`src/rtl/uart_tx_fifo.sv`:
```
// rtl/uart_tx_fifo.sv - byte FIFO whose drain FSM feeds a UART transmitter din/din_vld/rfd handshake
// Sticky overflow flag is built only when UART_TX_FIFO_OVF_EN is defined; otherwise ovf is tied low.
module uart_tx_fifo #(
  parameter int DATA_WIDTH = 8,
  parameter int DEPTH      = 16,
  parameter int AF_LEVEL   = DEPTH - 2
) (
  input  logic                  clk,
  input  logic                  rst,
  input  logic [DATA_WIDTH-1:0] wr_data,
  input  logic                  wr_en,
  output logic                  full,
  output logic                  almost_full,
  output logic                  empty,
  output logic [$clog2(DEPTH):0] count,
  output logic [DATA_WIDTH-1:0] uart_din,
  output logic                  uart_din_vld,
  input  logic                  uart_rfd,
  output logic                  ovf
);

  localparam int PW = $clog2(DEPTH);
  localparam int CW = PW + 1;
  localparam logic [CW-1:0] FULL_CNT = CW'(DEPTH);
  localparam logic [CW-1:0] AF_CNT   = CW'(AF_LEVEL);

  typedef enum logic [1:0] {S_IDLE, S_ISSUE, S_WAIT_BUSY} state_t;

  logic [DATA_WIDTH-1:0] r_mem [DEPTH];
  logic [PW-1:0]         r_wr_ptr;
  logic [PW-1:0]         r_rd_ptr;
  logic [CW-1:0]         r_count;
  state_t                r_state;
  logic [DATA_WIDTH-1:0] r_din;
  logic                  r_vld;

  logic w_full;
  logic w_empty;
  logic w_pop;
  logic w_push;

  assign w_full  = (r_count == FULL_CNT);
  assign w_empty = (r_count == '0);
  assign w_pop   = (r_state == S_ISSUE);
  // A pop in the same cycle frees a slot, so a write into a full FIFO is still taken.
  assign w_push  = wr_en && !rst && (!w_full || w_pop);

  always_ff @(posedge clk) begin
    if (w_push) begin
      r_mem[r_wr_ptr] <= wr_data;
    end
  end

  always_ff @(posedge clk) begin
    if (rst) begin
      r_wr_ptr <= '0;
      r_rd_ptr <= '0;
      r_count  <= '0;
    end else begin
      if (w_push) begin
        r_wr_ptr <= r_wr_ptr + PW'(1);
      end
      if (w_pop) begin
        r_rd_ptr <= r_rd_ptr + PW'(1);
      end
      if (w_push && !w_pop) begin
        r_count <= r_count + CW'(1);
      end else if (w_pop && !w_push) begin
        r_count <= r_count - CW'(1);
      end
    end
  end

  // WAIT_BUSY blocks a second issue until the transmitter has visibly taken the word (rfd low).
  always_ff @(posedge clk) begin
    if (rst) begin
      r_state <= S_IDLE;
      r_din   <= '0;
      r_vld   <= 1'b0;
    end else begin
      r_vld <= 1'b0;
      unique case (r_state)
        S_IDLE: begin
          if (uart_rfd && !w_empty) begin
            r_din   <= r_mem[r_rd_ptr];
            r_state <= S_ISSUE;
          end
        end
        S_ISSUE: begin
          r_vld   <= 1'b1;
          r_state <= S_WAIT_BUSY;
        end
        S_WAIT_BUSY: begin
          if (!uart_rfd) begin
            r_state <= S_IDLE;
          end
        end
        default: r_state <= S_IDLE;
      endcase
    end
  end

`ifdef UART_TX_FIFO_OVF_EN
  logic r_ovf;

  always_ff @(posedge clk) begin
    if (rst) begin
      r_ovf <= 1'b0;
    end else if (wr_en && !w_push) begin
      r_ovf <= 1'b1;
    end
  end

  assign ovf = r_ovf;
`else
  assign ovf = 1'b0;
`endif

  assign full         = w_full;
  assign almost_full  = (r_count >= AF_CNT);
  assign empty        = w_empty;
  assign count        = r_count;
  assign uart_din     = r_din;
  assign uart_din_vld = r_vld;

endmodule

```
`config.mk`:
```
export PLATFORM = asap7
export DESIGN_NAME = uart_tx_fifo
export DESIGN_NICKNAME = d
export VERILOG_FILES = /design/src/rtl/uart_tx_fifo.sv
export SDC_FILE = /design/constraint.sdc
export NUM_CORES = 1
export LEC_CHECK = 0
export BUFFER_PORTS_ARGS = -buffer_cell BUFx3_ASAP7_75t_R
export CORE_UTILIZATION = 60
export CORNER = TC
export CTS_CLUSTER_DIAMETER = 25
export DETAILED_ROUTE_END_ITERATION = 12
export HOLD_SLACK_MARGIN = 12.0
export PLACE_DENSITY = 0.82
export SYNTH_ARGS = -nofsm -noshare
export SYNTH_HDL_FRONTEND = slang
export SYNTH_SLANG_ARGS = --single-unit
```
`constraint.sdc`:
```
# times in ps, capacitances in fF
create_clock -name clk -period 510 [get_ports clk]
set_input_delay 76.5 -clock clk [delete_from_list [all_inputs] [get_ports clk]]
set_output_delay 76.5 -clock clk [all_outputs]
set_load 1 [all_outputs]
```
==> impl_metrics.json <==
{
  "status": "finished with violations",
  "violations": "slew limit",
  "boundaryPins": 30,
  "start_util": 0.617,
  "fin_skew_ps": 6.12,
  "rows": 48,
  "instances_no_fill": 914,
  "track_usage": 0.100,
  "rsz0062_at_grt": "false",
  "vias": 6807,
  "design_area_um2": 110,
  "ys_types": 30,
  "period_share": 0.827,
  "critPathMaxFanout": 130,
  "worst_pin_slew_ps": 414,
  "drtIter0Drc": 183,
  "yosys-top-cells-area": "DFFHQNx1 (42%), NAND2x1 (17%), OA21x2 (13%)",
  "htree_levels": 4,
  "p_leak_nw": 102,
  "clk_latency_ps": 85,
  "numCtsBuffers": 17,
  "holdWs_ps": 23.1,
  "syn_avg_cell_area_um2": 0.128,
  "layout_commonest_cell": "NAND2x1",
  "grt_max_degree": 131,
  "maxSlewViolCount": 96,
  "wl_m2_um": 723,
  "m4_length_um": 184,
  "clock-sinks": 152,
  "yosys_warnings": 1,
  "min_period_ps": 422,
  "syn_inst": 827,
  "ys_seq_elements": 152,
  "hold_violations": 0,
  "syn_nets": 841,
  "grt.overflow.total": 0,
  "setup_violations": 0,
  "start_kind": "flop",
  "relSlewSlack": -0.295,
  "path_buf_inv": 1,
  "place_congestion": 0.604,
  "crit_chain": "BUFx6f > OA211x2 > OA33x2 > AO21x1 > AND3x1",
  "area_growth_syn_to_layout_pct": 4.19,
  "max_stage_delay_ps": 98,
  "root_buffer": "BUFx4",
  "path_clk_slew_ps": 16,
  "dp_hpwl_um": 1210,
  "cts_tree": "done",
  "maxCapViolCount": 0,
  "via_per_inst": 7.45,
  "yosysTopAreaCellShare": 0.419,
  "r2r_slack_ps": 88,
  "ys_seq_area_frac": 0.419,
  "max_freq_ghz": 2.37,
  "wl_m3_um": 925,
  "portBuffers": 28,
  "dieArea_um2": 234,
  "first_pass_iters": 4,
  "diodes": 0,
  "layout_common_cells": "NAND2x1 (210), DFFHQNx1 (151), OA21x2 (132)",
  "crit_arrival_ps": 500,
  "final.setup.tns_ps": 0,
  "synth_top_area_cell": "DFFHQNx1",
  "drc": 0,
  "worstSetupPathType": "reg -> reg",
  "die_h_um": 15.3,
  "slowest_stage": "OA211x2",
  "cts_resized": 0,
  "antenna_left": 0,
  "core_area_um2": 171,
  "hp-class": "in -> reg",
  "drt-wirelength-per-cell_um": 2.03,
  "grt_pass1_wl_um": 3010,
  "netlist_area_um2": 106,
  "placed_cells": 881,
  "cts_buffer_depth": 2,
  "drive_gt1_frac": 0.366,
  "routed_wl_um": 1860,
  "worstPathRequired_ps": 588,
  "die_x_um": 15.3,
  "endpoint_kind": "flop",
  "grt_pass1_vias": 6090,
  "nets": 819,
  "cpLargestDelayFamily": "compound AO/OA/AOI/OAI gates",
  "power.density_mw_per_mm2": 9650,
  "placed_area_um2": 105,
  "vdd_ir_drop_max_v": 0.00334
}
[cell usage after synthesis, drive strengths merged]
cell type,number
OR4,18
DFFHQN,152
XOR2,1
NOR2,4
AO221,1
OA211,66
INV,93
AND4,1
AND3,16
OA21,132
OR3,10
OR2,2
AND2,9
AO21,8
AOI21,1
NAND2,211
FA,2
BUF,73
XNOR2,4
OAI21,5
AND5,1
OA33,16
TIELO,1
[power by group]
| part | internal, W | total [W] | switching (W) |
|---|---|---|---|
| registers | 0.000423 | 0.000463 | 0.0000392 |
| logic | 0.000135 | 0.000251 | 0.000116 |
| clock network | 0.000218 | 0.000350 | 0.000132 |
[per-layer routing]
| metal | part of all wire | vias to the layer above | global-route usage |
|---|---|---|---|
| M1 | - | 2688 | - |
| M2 | 0.39 | 3738 | 0.242 |
| M3 | 0.50 | 346 | 0.201 |
| M4 | 0.099 | 35 | 0.0265 |
| M5 | 0.014 | 0 | 0.0189 |
| M6 | 0 | 0 | 0 |
| M7 | 0 | - | 0 |
[through the flow]
step	utilization	setup slack, ps	total power (W)
finish	0.643	88.1	0.00106
global placement	0.610	132	0.000719
CTS	0.643	133	0.00106
floorplan	-	122	0.000683
global route	0.643	120	0.00109
detailed placement	0.610	123	0.000722
[state kept, by name, indices dropped and copies added, names as in the netlist]
| name | count |
|---|---|
| uart_din_vld | 1 |
| uart_din | 8 |
| r_state | 2 |
| r_wr_ptr | 4 |
| r_rd_ptr | 4 |
| r_mem | 128 |
| count | 5 |
[worst min-delay path, stage by stage]
cell and delay (ps):
BUFx2 13, BUFx3 20, AOI21x1 9
[cell type report]
| type | count | area, um^2 |
|---|---|---|
| repair buffers | 32 | 2.84 |
| well taps | 96 | 2.80 |
| flip-flops and latches | 152 | 44.4 |
| tie cells | 1 | 0.0437 |
| clock inverters | 3 | 0.248 |
| clock buffers | 29 | 5.41 |
| multi-input cells | 508 | 50.4 |
| fillers | 820 | 61.2 |
| inverters | 93 | 4.13 |
[worst paths after layout]
path / end / start / cells after the start
max: uart_din[4] / r_rd_ptr[0] / 5
min: count[4] / rst / 3
min reg2reg: r_mem[5][4] / r_mem[5][4] / 2
max reg2reg: uart_din[4] / r_rd_ptr[0] / 5
[cells by family (layout without fill, tap and decap cells)]
group / Yosys count / count (layout) / synth area share
AO/OA/AOI/OAI: 229 / 229 / 0.237
XOR/XNOR: 5 / 5 / 0.00758
adder cells (fa/ha/maj): 2 / 2 / 0.00386
buffers and inverters: 166 / 157 / 0.104
flip-flops: 152 / 152 / 0.419
other: 1 / 1 / 0.000413
AND/OR/NAND/NOR: 272 / 272 / 0.229
[timing repair]
item / 4_1_cts / 5_1_grt
hold endpoints to repair: 2 / 0
setup buffers: 0 / 0
hold buffers: 1 / 0
setup endpoints to repair: 0 / 0
Note: power is estimated with default switching activity, not from simulation.
